### src/rtl/spi_slv_regs.sv
// SPI mode-0 slave fronting a 2^AW-byte register file (cmd 0x02 write, 0x03 read).
// Build macro SPI_SLV_AUTOINC_EN: address auto-increments within a burst; otherwise it stays fixed.
module spi_slv_regs #(
  parameter int AW = 4
) (
  input  logic          clk,
  input  logic          rst_n,
  input  logic          spi_clk,
  input  logic          spi_ss,
  input  logic          spi_mosi,
  output logic          spi_miso,
  input  logic [AW-1:0] reg_addr_i,
  output logic [7:0]    reg_rdata_o,
  output logic          wr_pulse_o,
  output logic [AW-1:0] wr_addr_o
);

  localparam int DEPTH = 1 << AW;

  typedef enum logic [2:0] {
    IDLE = 3'd0,
    CMD  = 3'd1,
    ADDR = 3'd2,
    WR   = 3'd3,
    RD   = 3'd4,
    SKIP = 3'd5
  } state_t;

  state_t        state_q, state_d;
  logic [2:0]    sclk_sync_q;
  logic [2:0]    ss_sync_q;
  logic [1:0]    mosi_sync_q;
  logic [1:0]    vld_q;
  logic          arm_q, arm_d;
  logic [2:0]    bit_cnt_q, bit_cnt_d;
  logic [7:0]    rx_q, rx_d;
  logic [7:0]    tx_q, tx_d;
  logic [AW-1:0] addr_q, addr_d;
  logic [AW-1:0] addr_nxt_s;
  logic [AW-1:0] wr_addr_q, wr_addr_d;
  logic          dir_rd_q, dir_rd_d;
  logic          miso_q, miso_d;
  logic          pulse_q, pulse_d;
  logic          wr_en_s;
  logic [7:0]    byte_s;
  logic          sclk_rise_s, sclk_fall_s;
  logic          ss_fall_s, ss_rise_s;
  logic [7:0]    mem_q [DEPTH];

  // Bit [1] of each sync chain is the synchronized value, bit [2] its previous sample.
  assign sclk_rise_s = sclk_sync_q[1] & ~sclk_sync_q[2];
  assign sclk_fall_s = ~sclk_sync_q[1] & sclk_sync_q[2];
  assign ss_rise_s   = ss_sync_q[1] & ~ss_sync_q[2];
  assign ss_fall_s   = arm_q & ~ss_sync_q[1] & ss_sync_q[2];
  // A select held low across reset must not look like a fresh falling edge.
  assign arm_d       = arm_q | (vld_q[1] & ss_sync_q[1]);
  assign byte_s      = {rx_q[6:0], mosi_sync_q[1]};

`ifdef SPI_SLV_AUTOINC_EN
  assign addr_nxt_s = addr_q + {{(AW-1){1'b0}}, 1'b1};
`else
  assign addr_nxt_s = addr_q;
`endif

  assign reg_rdata_o = mem_q[reg_addr_i];
  assign spi_miso    = miso_q;
  assign wr_pulse_o  = pulse_q;
  assign wr_addr_o   = wr_addr_q;

  // Input synchronizers and post-reset arming of the select edge detector.
  always_ff @(posedge clk or negedge rst_n) begin
    if (!rst_n) begin
      sclk_sync_q <= 3'b000;
      ss_sync_q   <= 3'b111;
      mosi_sync_q <= 2'b00;
      vld_q       <= 2'b00;
      arm_q       <= 1'b0;
    end else begin
      sclk_sync_q <= {sclk_sync_q[1:0], spi_clk};
      ss_sync_q   <= {ss_sync_q[1:0], spi_ss};
      mosi_sync_q <= {mosi_sync_q[0], spi_mosi};
      vld_q       <= {vld_q[0], 1'b1};
      arm_q       <= arm_d;
    end
  end

  // Protocol FSM state and datapath registers.
  always_ff @(posedge clk or negedge rst_n) begin
    if (!rst_n) begin
      state_q   <= IDLE;
      bit_cnt_q <= 3'd0;
      rx_q      <= 8'h00;
      tx_q      <= 8'h00;
      addr_q    <= {AW{1'b0}};
      wr_addr_q <= {AW{1'b0}};
      dir_rd_q  <= 1'b0;
      miso_q    <= 1'b0;
      pulse_q   <= 1'b0;
    end else begin
      state_q   <= state_d;
      bit_cnt_q <= bit_cnt_d;
      rx_q      <= rx_d;
      tx_q      <= tx_d;
      addr_q    <= addr_d;
      wr_addr_q <= wr_addr_d;
      dir_rd_q  <= dir_rd_d;
      miso_q    <= miso_d;
      pulse_q   <= pulse_d;
    end
  end

  // Register file; a write lands on the clock after the 8th data rising edge.
  always_ff @(posedge clk or negedge rst_n) begin
    if (!rst_n) begin
      for (int i = 0; i < DEPTH; i++) begin
        mem_q[i] <= 8'h00;
      end
    end else if (wr_en_s) begin
      mem_q[addr_q] <= byte_s;
    end
  end

  // Next-state, shift and output logic.
  always_comb begin
    state_d   = state_q;
    bit_cnt_d = bit_cnt_q;
    rx_d      = rx_q;
    tx_d      = tx_q;
    addr_d    = addr_q;
    wr_addr_d = wr_addr_q;
    dir_rd_d  = dir_rd_q;
    miso_d    = miso_q;
    pulse_d   = 1'b0;
    wr_en_s   = 1'b0;

    if (ss_rise_s) begin
      state_d   = IDLE;
      bit_cnt_d = 3'd0;
      rx_d      = 8'h00;
      miso_d    = 1'b0;
    end else if (state_q == IDLE) begin
      miso_d = 1'b0;
      if (ss_fall_s) begin
        state_d   = CMD;
        bit_cnt_d = 3'd0;
        rx_d      = 8'h00;
      end else begin
        state_d = IDLE;
      end
    end else begin
      if (state_q != RD) begin
        miso_d = 1'b0;
      end else begin
        miso_d = miso_q;
      end

      if (sclk_rise_s) begin
        rx_d      = byte_s;
        bit_cnt_d = bit_cnt_q + 3'd1;
        if (bit_cnt_q == 3'd7) begin
          case (state_q)
            CMD: begin
              if (byte_s == 8'h02) begin
                state_d  = ADDR;
                dir_rd_d = 1'b0;
              end else if (byte_s == 8'h03) begin
                state_d  = ADDR;
                dir_rd_d = 1'b1;
              end else begin
                state_d = SKIP;
              end
            end
            ADDR: begin
              addr_d = byte_s[AW-1:0];
              if (dir_rd_q) begin
                state_d = RD;
                tx_d    = mem_q[byte_s[AW-1:0]];
              end else begin
                state_d = WR;
              end
            end
            WR: begin
              wr_en_s   = 1'b1;
              pulse_d   = 1'b1;
              wr_addr_d = addr_q;
              addr_d    = addr_nxt_s;
            end
            default: state_d = state_q;
          endcase
        end else begin
          state_d = state_q;
        end
      end else if (sclk_fall_s && (state_q == RD)) begin
        miso_d = tx_q[7];
        // The 8th falling edge of a byte puts out its LSB and preloads the next byte.
        if (bit_cnt_q == 3'd7) begin
          addr_d = addr_nxt_s;
          tx_d   = mem_q[addr_nxt_s];
        end else begin
          tx_d = {tx_q[6:0], 1'b0};
        end
      end else begin
        state_d = state_q;
      end
    end
  end

endmodule

### config.mk
export PLATFORM = asap7
export DESIGN_NAME = spi_slv_regs
export DESIGN_NICKNAME = d
export VERILOG_FILES = /design/src/rtl/spi_slv_regs.sv
export SDC_FILE = /design/constraint.sdc
export NUM_CORES = 1
export LEC_CHECK = 0
export BUFFER_PORTS_ARGS = -buffer_cell BUFx2_ASAP7_75t_R
export CORE_ASPECT_RATIO = 0.6
export CORE_MARGIN = 1.2
export CORE_UTILIZATION = 64
export CORNER = BC
export DETAILED_ROUTE_END_ITERATION = 10
export GPL_TIMING_DRIVEN = 0
export PLACE_DENSITY = 0.83
export SLEW_MARGIN = 20
export SYNTH_ARGS = -nofsm -noshare
export SYNTH_HDL_FRONTEND = slang
export SYNTH_SLANG_ARGS = --single-unit
### constraint.sdc
# times in ps, capacitances in fF
create_clock -name clk -period 300 [get_ports clk]
set_input_delay 30 -clock clk [delete_from_list [all_inputs] [get_ports clk]]
set_output_delay 30 -clock clk [all_outputs]
set_load 5 [all_outputs]
==> results list, run 1 <==
* VDD IR-drop max: 5.64 mV
- The first detailed-routing pass ran for 4 iterations.
- Synth async-reset ratio: 100%
- After global routing the overflow that remains totals 0.
- Reported leakage power: 109 nW
- Type of the tightest min-delay check: in -> async
- In the finished design, the share of the clock period the worst path needs comes to 92.9%.
- For this run, design rule violations remaining after detail routing come to 0.
- The count of final hold-check violations is 0.
- Row generation in the floorplan step produced 46 rows.
- The floorplan step set the die width to 23.5 um.
- 23 I/O pins were placed.
- Final cell count without fillers: 1676
- The number of clock buffers added by TritonCTS is 17.
- Summing the areas of all compound-gate instances in the mapped netlist gives 30.3% of the synthesized area.
- The cell area that synthesis handed to floorplanning was 171 um2.
* CTS root buffer: BUFx4_ASAP7_75t_R
- The count of buffers added on input and output ports is 20.
- The first global-routing pass estimated 7710 um of wire.
- Setup violations remaining at the end of the flow were counted as 0.
- Placer congestion estimate: 0.721
- Xor and xnor area share after synthesis: 0%
- Based on the critical path, the design can be clocked at up to 3590 MHz.
* Clock Skews: 5.69 ps
* Resized Gates After CTS: 0
- Combined global-route utilization of all metal layers: 18.3%
- Dividing total power by cell area gives a power density of 8360 mW/mm2.
- Slew margin rel.: 43.9%
* Layout cell share with drive strength beyond 1: 32.6%
* Worst Path Max Fanout: 4
* Post-route cell area: 190 um2
- The number of cells on the worst reg-to-reg path is 7.
- In this run the critical register-to-register path is captured at mem_q[11]$_DFFE_PN0P_.
* Core Footprint: 262 um2
- For the pin with the worst max-slew slack, the measured transition is 180 ps.
- RSZ-0062 raised after global routing: false
- Top FF cell, synth: DFFASRHQNx1_ASAP7_75t_R
* Diode insertion count for antenna repair: 0
- After clock tree synthesis, the clock-pin slew on the worst setup and hold paths is 14 ps.
- For this run, the register share of the synthesized area comes to 37.9%.
- Synth cell types: 33
- TritonCTS built the clock tree.
* Final cell utilization of the core: 72.5%
- The clock passes through at most 2 buffers.
* DR vias/cell: 8.93
* Deepest level of the CTS H-tree: 4
- Dpl cell area: 183 um2
- After detailed routing, the total wire length is 5470 um.
- Entering global routing, the biggest net connects 69 pins.
- Vias in the first global route: 12400
- Once placement completed, the tool counted placed cells totaling 1630.
- STA classifies the critical path endpoint as an output pin.
- The critical path is of the reg -> out type.
* CP required: 270 ps
- Warnings, synthesis: 1
* Min cycle time layout: 279 ps
- The HPWL after detailed placement is 4010 um.
- Later-pin clock latency in the skew report: 68 ps
* Die Area: 354 um2
* Arrival time at the worst endpoint: 249 ps
- The area growth from synthesis to layout is 10.7%.
- Overall via count from detail_route: 15000
- Across all register-to-register paths, the minimum setup slack is 31 ps.
- Of the total synthesized cell area, the portion taken by AND, OR, NAND and NOR gates is 23.3%.
- Post-cts hold buffer count: 15
* Clock tree sinks: 171
- Counting flops and latches in the post-synthesis netlist gives 171.
* Mean post-synth cell area: 0.127 um2
- Maximum Capacitance Violations: 0
- In this run, the number of DRC markers left after iteration 0 of detailed routing was 676.
- Number of routed nets with antenna violations: 0
- Post-CTS timing repair inserted 0 buffers for setup.
- Wire per inst: 3.26 um
* Final #Nets: 1581
* Share of synthesized cell area in full adder, half adder and majority cells: 0%
* Final max-slew violation count: 0
- Result of the run: finished, final reports clean
- Effective utilization at floorplan: 65.4%
- After synthesis, the largest family of logic cells by area is compound AO/OA/AOI/OAI gates.
- The worst setup path is launched from a flip-flop.
- After technology mapping, the gate count stands at 1345.
- Startpoint of the worst register-to-register path: addr_nxt_s[1]$_DFFE_PN0P_
- In this run the vertical extent of the chip is 15.1 um.
==> per-layer routing <==
metal  wire (um)  vias to the layer above  share of wire, %  global-route usage (%)
M1             -                     4912                 -                       -
M2          1520                     7828                28                    42.3
M3          2310                     1924                42                    32.0
M4          1440                      257                26                    12.9
M5           157                       48               2.9                    3.34
M6            35                        0              0.64                       0
M7             0                        -                 0                       0
==> flip-flops by register name (all words and copies together), names as in the netlist <==
register / flops
ss_sync_q: 3
tx_q: 8
bit_cnt_q: 3
addr_nxt_s: 4
state_q: 3
arm_q: 1
vld_q: 2
wr_addr_o: 4
mem_q: 128
wr_pulse_o: 1
mosi_sync_q: 2
rx_q: 7
dir_rd_q: 1
sclk_sync_q: 3
spi_miso: 1
==> cells by family (layout without fill, tap and decap cells) <==
| kind of cell | after synthesis | after routing |
|---|---|---|
| compound gates | 473 | 473 |
| simple gates | 449 | 449 |
| buf+inv | 251 | 319 |
| flops | 171 | 171 |
| other cells | 1 | 172 |
==> layout by cell type, fill, tap and decap left out, drive strengths merged, types with 32 or more instances in the layout <==
master,instances
NAND2,223
INV,147
OA21,104
NOR2,35
TIEHI,172
OA211,140
AND2,81
AND3,38
AOI21,75
AO21,104
BUF,171
OR3,32
DFFASRHQN,171
==> final cells by class <==
type                    count  area, um2
plain buffers             114       8.62
clock buffers              20       3.69
clock inverters            11       1.28
fillers                  1464       72.0
inverters                 137       6.02
multi-input cells         922       91.6
flip-flops and latches    171       64.8
well taps                  92       2.68
tie cells                 172       7.52
repair buffers             37       3.24
==> synthesized netlist by cell type, drive strengths merged, types with 2 or more instances <==
library cell | n | area (um2)
AND3 | 38 | 3.34
OA211 | 140 | 16.3
AOI221 | 4 | 0.816
AO21 | 104 | 9.11
OR2 | 3 | 0.262
NOR2 | 35 | 3.06
AND2 | 81 | 7.09
NAND2 | 223 | 19.5
BUF | 114 | 8.62
OA33 | 2 | 0.292
OA21 | 104 | 10.6
OAI21 | 6 | 0.700
AO221 | 13 | 1.90
OR4 | 27 | 2.76
OR3 | 32 | 2.80
OAI22 | 8 | 1.17
AOI21 | 75 | 8.75
AND4 | 8 | 0.816
DFFASRHQN | 171 | 64.8
AO32 | 13 | 1.52
INV | 137 | 6.02
==> report_power, final <==
group	total [W]	switching [W]	internal [W]	leakage, nW
Sequential	0.000503	0.0000104	0.000493	17.2
Clock	0.000731	0.000365	0.000366	4.28
Combinational	0.000351	0.000225	0.000126	87.9
Total	0.00158	0.000600	0.000984	109
==> worst max path at each step <==
stage	startpoint	end	slack [ps]	cells after the start
global route	mem_q[49]$_DFFE_PN0P_	reg_rdata_o[1]	15	6
floorplan	bit_cnt_q[1]$_DFFE_PN0P_	mem_q[56]$_DFFE_PN0P_	72	9
CTS	mem_q[49]$_DFFE_PN0P_	reg_rdata_o[1]	23	6
global placement	rst_n	ss_sync_q[0]$_DFF_PN1_	-36	1
detailed placement	state_q[0]$_DFFE_PN0P_	mem_q[58]$_DFFE_PN0P_	43	9
finish	mem_q[49]$_DFFE_PN0P_	reg_rdata_o[1]	21	6
==> critical path, cell delays in order (launching register included) <==
cell                     delay (ps)
DFFASRHQNx1_ASAP7_75t_R          56
NAND2x1_ASAP7_75t_R               9
OA211x2_ASAP7_75t_R              28
OR3x1_ASAP7_75t_R                20
OA211x2_ASAP7_75t_R              28
AO21x1_ASAP7_75t_R               19
BUFx2_ASAP7_75t_R                20
==> per-stage QoR <==
| step | hold WS (ps) | total power [W] | TNS, ps | worst slack [ps] |
|---|---|---|---|---|
| 2_1_floorplan | 4.21 | 0.000771 | 0 | 71.6 |
| 6_report | 1.52 | 0.00158 | 0 | 21.4 |
| 3_5_place_dp | 31.1 | 0.000848 | 0 | 42.9 |
| 3_3_place_gp | 31.1 | 0.000841 | -107 | -36.0 |
| 4_1_cts | 1.27 | 0.00157 | 0 | 22.5 |
| 5_1_grt | 3.19 | 0.00161 | 0 | 15.1 |
(Power assumes the default switching activity.)
==> run 2, diff against run 1 <==
--- a/config.mk
+++ b/config.mk
@@ -7,7 +7,6 @@
 export LEC_CHECK = 0
 export BUFFER_PORTS_ARGS = -buffer_cell BUFx2_ASAP7_75t_R
 export CORE_ASPECT_RATIO = 0.6
-export CORE_MARGIN = 1.2
 export CORE_UTILIZATION = 64
 export CORNER = BC
 export DETAILED_ROUTE_END_ITERATION = 10
==> results list, run 2 (same netlist as run 1, synthesis figures left out) <==
- The uppermost layer routed was M6 (unchanged).
* CP Capture Type: output pin (unchanged)
* Buffers added on ports: 20 (unchanged)
- Most frequent cells in the layout: NAND2x1_ASAP7_75t_R (223), TIEHIx1_ASAP7_75t_R (172), DFFASRHQNx1_ASAP7_75t_R (171) (unchanged)
- Vias in the first global route: 12600 (was 12400)
- The leakage power figure is 110 nW (was 109 nW).
- The footprint of the flip-flops and latches is 64.8 um2 (unchanged).
* Number of routed nets with antenna violations: 0 (unchanged)
* Worst Path Max Fanout: 4 (unchanged)
- Detailed Routing Iterations Pass 1: 4 (unchanged)
* Sw power: 0.000619 W (was 0.000600 W)
- Max reg flops: 128 (unchanged)
* Sequential fraction of design power: 31.3% (was 31.8%)
* Final number of hold-violating endpoints: 0 (unchanged)
- Post-route cell area: 191 um2 (was 190 um2)
- The remaining routing DRC violations came to 0 (unchanged).
* Multi-input combinational cell area: 91.6 um2 (unchanged)
- CP peak stage delay: 54 ps (was 56 ps)
- TritonCTS clock tree: built (unchanged)
- Largest registers: mem_q: 128 flops, tx_q: 8 flops, rx_q: 7 flops (unchanged)
- The non-filler instance count after layout was 1679 (was 1676).
* M2 Wirelength: 1540 um (was 1520 um)
- The most frequent standard cell in the layout excluding fill and tap cells is NAND2x1_ASAP7_75t_R (unchanged).
- The portion of the clock cycle consumed by the worst path in the final layout came to 93.1% (was 92.9%).
- Hold worst-path end: mosi_sync_q[0]$_DFF_PN0_
* Dpl cell area: 183 um2 (unchanged)
- RSZ-0062 raised after global routing: false (unchanged)
* VDD IR-drop max: 8.28 mV (was 5.64 mV)
- The amount of wire on M3 after detailed routing was 2260 um (was 2310 um).
* HPWL after DPL: 4060 um (was 4010 um)
- The critical path's top delay family was compound AO/OA/AOI/OAI gates (unchanged).
* Hold-critical path depth: 5
- Wire per inst: 3.31 um (was 3.26 um)
- Placed cell count: 1630 (unchanged)
* Overall via count from detail_route: 15100 (was 15000)
- The power share of the clock group is 46.8% (was 46.1%).
* Clock tree sinks: 171 (unchanged)
* Core Footprint: 262 um2 (unchanged)
* Min cycle time layout: 279 ps (about the same)
* Maximum number of pins on one net before global-route repair: 61 (was 69)
- X dimension of the die: 23.1 um (was 23.5 um)
* Later-pin clock latency in the skew report: 71 ps (was 68 ps)
- Wire length of the first global-routing pass: 7820 um (was 7710 um)
- Slew margin rel.: 42.5% (was 43.9%)
- Buf/Inv on CP: 1 (unchanged)
- The starting density of the core came to 65.4% (unchanged).
- Diode insertion count for antenna repair: 0 (unchanged)
- The critical path class was reg -> out (unchanged).
* Final #Nets: 1583 (was 1581)
- In this run the most critical hold path is launched from spi_mosi.
* Deepest level of the CTS H-tree: 4 (unchanged)
- Largest register by flop count: mem_q (unchanged)
- The transition time at the pin with the least slew margin came to 184 ps (was 180 ps).
* Crit path top cell by count: OA211x2_ASAP7_75t_R (unchanged)
* Largest buffer count on any clock path: 2 (unchanged)
* Capturing point of the worst reg2reg path: mem_q[56]$_DFFE_PN0P_ (was mem_q[11]$_DFFE_PN0P_)
- The vertical die dimension came to 14.7 um (was 15.1 um).
* Cell area power density: 8440 mW/mm2 (was 8360 mW/mm2)
- Arrival time at the worst endpoint: 249 ps (about the same)
* Post-Route WL: 5550 um (was 5470 um)
* Clock-pin slew on the worst setup and hold paths: 18 ps (was 14 ps)
- Floorplan row count: 46 (unchanged)
- R2R depth: 9 (was 7)
- The detailed-route vias per instance is 8.97 (was 8.93).
- The cell with the biggest individual delay on the critical path is DFFASRHQNx1_ASAP7_75t_R (unchanged).
* Routed wl M4: 1400 um (was 1440 um)
- The fraction of layout instances using a drive strength above 1 came to 32.8% (was 32.6%).
* Violation count after the first detailed-route iteration: 619 (was 676)
- Placer congestion estimate: 0.777 (was 0.721)
- Result of the run: finished, final reports clean (unchanged)
- Type of the tightest min-delay check: in -> reg (was in -> async)
- Combinational group share of total power: 21.9% (was 22.1%)
- Maximum Capacitance Violations: 0 (unchanged)
- Ordered cell list for the critical path: NAND2x1 -> OA211x2 -> OR3x1 -> OA211x2 -> AO21x1 -> BUFx2 (unchanged).
* Switching fraction of total power: 38.4% (was 37.9%)
* Grt total ovfl: 0 (unchanged)
- FMAX: 3580 MHz (was 3590 MHz)
* Power Internal: 0.000992 W (was 0.000984 W)
* Filler instances: 1427 (was 1464)
- The clock tree root driver cell is BUFx4_ASAP7_75t_R (unchanged).
- The number of failing setup endpoints in the final timing report was 0 (unchanged).
* FF-to-FF setup slack: 23 ps (was 31 ps)
* Top-level I/O count: 23 (unchanged)
* Synthesis-to-layout area growth: 11.4% (was 10.7%)
- The global-route total usage across every layer is 19.8% (was 18.3%).
* Final max-slew violation count: 0 (unchanged)
* Die Area: 339 um2 (was 354 um2)
- Clock Skews: 8.39 ps (was 5.69 ps)
- The nature of the critical path startpoint is a flip-flop (unchanged).
- CP required: 270 ps (about the same)
- Final cell utilization of the core: 72.9% (was 72.5%)
- Total CTS buffers: 17 (unchanged)
- The reg-to-reg startpoint is bit_cnt_q[1]$_DFFE_PN0P_ (was addr_nxt_s[1]$_DFFE_PN0P_).
## run 2: cell count changes in the layout (fill, tap and decap cells not counted)
cell                      previous run  this run
INVx3_ASAP7_75t_R                    2         1
BUFx5_ASAP7_75t_R                    1         0
CKINVDCx6p67_ASAP7_75t_R             1         2
INVx5_ASAP7_75t_R                    6         4
BUFx2_ASAP7_75t_R                  137       139
BUFx4f_ASAP7_75t_R                   0         1
CKINVDCx5p33_ASAP7_75t_R             0         3
## run 2: worst register-to-register path, delay by kind of cell, from the launching register on
kind	cells	stage delay, ps
AND/OR/NAND/NOR	4	93
buffers and inverters	3	80
flip-flops	1	51
AO/OA/AOI/OAI	2	36
## run 2: layout make-up
class / instances / share of cell area [%]
Multi-Input combinational cell: 922 / 48.1
Inverter: 137 / 3.16
Buffer: 114 / 4.52
Tie cell: 172 / 3.94
Tap cell: 92 / 1.41
Sequential cell: 171 / 34.0
Clock buffer: 20 / 1.93
Timing Repair Buffer: 39 / 1.77
Clock inverter: 12 / 1.22
## run 2: worst max-delay path by stage
stage,cells after the start,startpoint,slack [ps],to
global placement,1,rst_n,-24,ss_sync_q[2]$_DFF_PN1_
global route,6,mem_q[33]$_DFFE_PN0P_,15,reg_rdata_o[1]
detailed placement,9,bit_cnt_q[1]$_DFFE_PN0P_,37,mem_q[57]$_DFFE_PN0P_
finish,6,mem_q[53]$_DFFE_PN0P_,21,reg_rdata_o[5]
CTS,6,mem_q[33]$_DFFE_PN0P_,22,reg_rdata_o[1]
floorplan,9,bit_cnt_q[1]$_DFFE_PN0P_,72,mem_q[56]$_DFFE_PN0P_
## run 2: through the flow
stage	hold WS, ps	setup TNS, ps	setup slack (ps)	total power [W]
6_report	4.00	0	20.8	0.00161
3_3_place_gp	31.1	-66.4	-24.0	0.000843
2_1_floorplan	4.21	0	71.6	0.000771
5_1_grt	4.15	0	15.1	0.00165
3_5_place_dp	31.1	0	37.0	0.000850
4_1_cts	7.25	0	22.3	0.00160
## run 2: per-layer routing
metal | up-vias | track usage (%)
M7 | - | 0
M2 | 7709 | 44.4
M3 | 1985 | 34.3
M5 | 76 | 5.02
M4 | 380 | 13.7
M1 | 4917 | -
M6 | 0 | 1.60
## run 2: repair_timing
action                                 4_1_cts  5_1_grt
resized for setup                            0        0
endpoints found under the hold margin       55        0
setup buffers                                0        0
hold buffers                                17        0
## run 2: power by group through the flow
stage | combinational [W] | clock, W | sequential, W
after CTS | 0.000340 | 0.000752 | 0.000504
final | 0.000353 | 0.000754 | 0.000503
after global placement | 0.000327 | 0 | 0.000516
after floorplan | 0.000257 | 0 | 0.000514
after detailed placement | 0.000334 | 0 | 0.000516
after global routing | 0.000359 | 0.000782 | 0.000504
==> run 3, diff against run 2 <==
--- a/config.mk
+++ b/config.mk
@@ -7,11 +7,12 @@
 export LEC_CHECK = 0
 export BUFFER_PORTS_ARGS = -buffer_cell BUFx2_ASAP7_75t_R
 export CORE_ASPECT_RATIO = 0.6
-export CORE_UTILIZATION = 64
+export CORE_UTILIZATION = 65
 export CORNER = BC
+export CTS_BUF_LIST = BUFx4_ASAP7_75t_R BUFx8_ASAP7_75t_R
 export DETAILED_ROUTE_END_ITERATION = 10
 export GPL_TIMING_DRIVEN = 0
-export PLACE_DENSITY = 0.83
+export PLACE_DENSITY = 0.84
 export SLEW_MARGIN = 20
 export SYNTH_ARGS = -nofsm -noshare
 export SYNTH_HDL_FRONTEND = slang
==> results list, run 3 (same netlist as run 1, synthesis figures left out) <==
- FMAX: 3620 MHz (was 3580 MHz)
- The worst-case setup slack after placement was 40.5 ps (was 37.0 ps).
* CP Capture Type: output pin (unchanged)
- Vias in the first global route: 12500 (was 12600)
- The post-cts resize count came to 0 (unchanged).
- The largest net degree at the start of global routing is 68 (was 61).
* Final cell utilization of the core: 72.6% (was 72.9%)
- The multi-input logic area is 91.6 um2 (unchanged).
- The first-iteration detailed-routing DRC count was 554 (was 619).
- The remaining number of nets flagged by the antenna check after routing came to 0 (unchanged).
- Clock tree sinks: 171 (unchanged)
- Maximum Capacitance Violations: 0 (unchanged)
- Core Footprint: 260 um2 (was 262 um2)
- Total CTS buffers: 17 (unchanged)
- Result of the run: finished, final reports clean (unchanged).
- The worst min-delay path category is in -> async (was in -> reg).
* Clock Skews: 4.45 ps (was 8.39 ps)
* Reported leakage power: 108 nW (was 110 nW)
* Arrival time at the worst endpoint: 246 ps (was 249 ps)
- Buffers added on ports: 20 (unchanged)
* Largest buffer count on any clock path: 2 (unchanged)
- The data required time at the worst endpoint is 270 ps (about the same).
* VDD IR-drop max: 5.52 mV (was 8.28 mV)
* Top sig layer: M6 (unchanged)
- The iteration count of the initial detailed-routing pass was 4 (unchanged).
- The highest net fanout along the worst path is 4 (unchanged).
- The number of top-level pins is 23 (unchanged).
- The power density of the placed cells was 7740 mW/mm2 (was 8440 mW/mm2).
- Residual DRC count: 0 (unchanged)
- The placer congestion estimate was 0.762 (was 0.777).
- Filler instances: 1406 (was 1427)
- The fraction of layout instances using a drive strength above 1 is 32.6% (was 32.8%).
* Min cycle time layout: 276 ps (was 279 ps)
- The total via count in the routed design is 15000 (was 15100).
- The detailed-route vias per instance came to 8.96 (was 8.97).
- Die Area: 334 um2 (was 339 um2)
- R2R depth: 9 (unchanged)
* Slew margin rel.: 37.4% (was 42.5%)
- M2 Wirelength: 1490 um (was 1540 um)
* Most common library cell in the layout ignoring fill and taps: NAND2x1_ASAP7_75t_R (unchanged)
- The final count of pins violating max slew came to 0 (unchanged).
* Post-route fraction of the period consumed by the critical path: 92.0% (was 93.1%)
* X dimension of the die: 22.9 um (was 23.1 um)
- Ordered cell list for the critical path: NAND2x1 -> OA211x2 -> OR3x1 -> OA211x2 -> AO21x1 -> BUFx2 (unchanged)
* Startpoint kind of the worst setup timing path: flip-flop (unchanged)
- The footprint of the flip-flops and latches was 64.8 um2 (unchanged).
* HPWL after DPL: 3990 um (was 4060 um)
- The biggest cell delay along the critical path came to 56 ps (was 54 ps).
- The most prevalent standard cell on the critical path was OA211x2_ASAP7_75t_R (unchanged).
* Clock-pin slew on the worst setup and hold paths: 15 ps (was 18 ps)
* CTS root buffer: BUFx4_ASAP7_75t_R (unchanged)
- Post-route worst setup slack: 23.9 ps (was 20.8 ps)
- The register name with the most flops was mem_q (unchanged).
* M3 routed wirelength: 2260 um (about the same)
- Post-Route WL: 5410 um (was 5550 um)
* Floorplan row count: 46 (unchanged)
* Diode insertion count for antenna repair: 0 (unchanged)
* Worst slew pin tran: 200 ps (was 184 ps)
- Setup violators final: 0 (unchanged)
- Largest registers: mem_q: 128 flops, tx_q: 8 flops, rx_q: 7 flops (unchanged).
- The clock tree from TritonCTS was built (unchanged).
- The total global routing overflow was 0 (unchanged).
* Post-cts hold buffer count: 15 (was 17)
* Cell type of the slowest stage on the worst timing path: DFFASRHQNx1_ASAP7_75t_R (unchanged)
- Wire per inst: 3.23 um (was 3.31 um)
- Final #Nets: 1581 (was 1583)
- The count of final hold-check violations is 0 (unchanged).
* Later-pin clock latency in the skew report: 65 ps (was 71 ps)
- Class of the most critical setup path: reg -> out (unchanged)
- Setup repair bufs after CTS: 0 (unchanged)
* Floorplan die height: 14.6 um (was 14.7 um)
* Combined global-route utilization of all metal layers: 19.2% (was 19.8%)
* Max reg flops: 128 (unchanged)
- The starting density of the core was 65.9% (was 65.4%).
* RSZ-0062 raised after global routing: false (unchanged)
- The number of H-tree branching levels is 4 (unchanged).
- Synthesis-to-layout area growth: 10.1% (was 11.4%)
- The first-pass GRT wire length was 7590 um (was 7820 um).
* Routed wl M4: 1380 um (was 1400 um)
- Most frequent cells in the layout: NAND2x1_ASAP7_75t_R (223), TIEHIx1_ASAP7_75t_R (172), DFFASRHQNx1_ASAP7_75t_R (171) (unchanged)
run 3: cell count changes in the layout (fill, tap and decap cells not counted), sizes merged:
cell / previous run / this run
BUF: 173 / 169
CKINVDC: 5 / 0
INV: 144 / 148
run 3: area by class of cell:
class                           count  share of cell area [%]
Buffer                            114                    4.57
Inverter                          137                    3.20
Timing Repair Buffer               37                    1.72
Sequential cell                   171                    34.4
Clock buffer                       18                    1.59
Tap cell                           92                    1.42
Multi-Input combinational cell    922                    48.6
Tie cell                          172                    3.99
Clock inverter                     11                   0.480
run 3: final timing paths:
path | startpoint | to | slack (ps)
max | mem_q[34]$_DFFE_PN0P_ | reg_rdata_o[2] | 24
min | rst_n | mem_q[35]$_DFFE_PN0P_ | 2
max reg2reg | state_q[0]$_DFFE_PN0P_ | mem_q[58]$_DFFE_PN0P_ | 27
min reg2reg | ss_sync_q[0]$_DFF_PN1_ | ss_sync_q[1]$_DFF_PN1_ | 29
max in group asynchronous | rst_n | tx_q[7]$_DFFE_PN0P_ | 219
min in group clk | spi_mosi | mosi_sync_q[0]$_DFF_PN0_ | 11
run 3: power by group:
part           switching (W)  internal (W)  leakage (nW)  total [W]
registers          0.0000104      0.000492          17.2   0.000503
logic               0.000221      0.000126          87.9   0.000346
clock network       0.000329      0.000280          3.24   0.000609
run 3: critical path: cells and delay by family (launching register included):
family	cells	cell delay, ps
buffers and inverters	1	20
AND/OR/NAND/NOR	2	28
flip-flops	1	56
AO/OA/AOI/OAI	3	76
run 3: per-layer routing:
layer | vias to the layer above | GRT usage (%)
M1 | 4910 | -
M2 | 7650 | 43.7
M3 | 2093 | 33.8
M4 | 278 | 13.0
M5 | 72 | 4.24
M6 | 0 | 1.25
M7 | - | 0
run 3: stage by stage:
stage	hold slack (ps)	TNS [ps]	area, um2	std cells	total power (W)
2_1_floorplan	4.21	0	179	1516	0.000771
3_3_place_gp	31.0	-116	183	1628	0.000840
3_5_place_dp	31.1	0	183	1630	0.000846
4_1_cts	3.50	0	188	1674	0.00144
5_1_grt	2.36	0	188	1674	0.00149
6_report	1.68	0	188	1674	0.00146
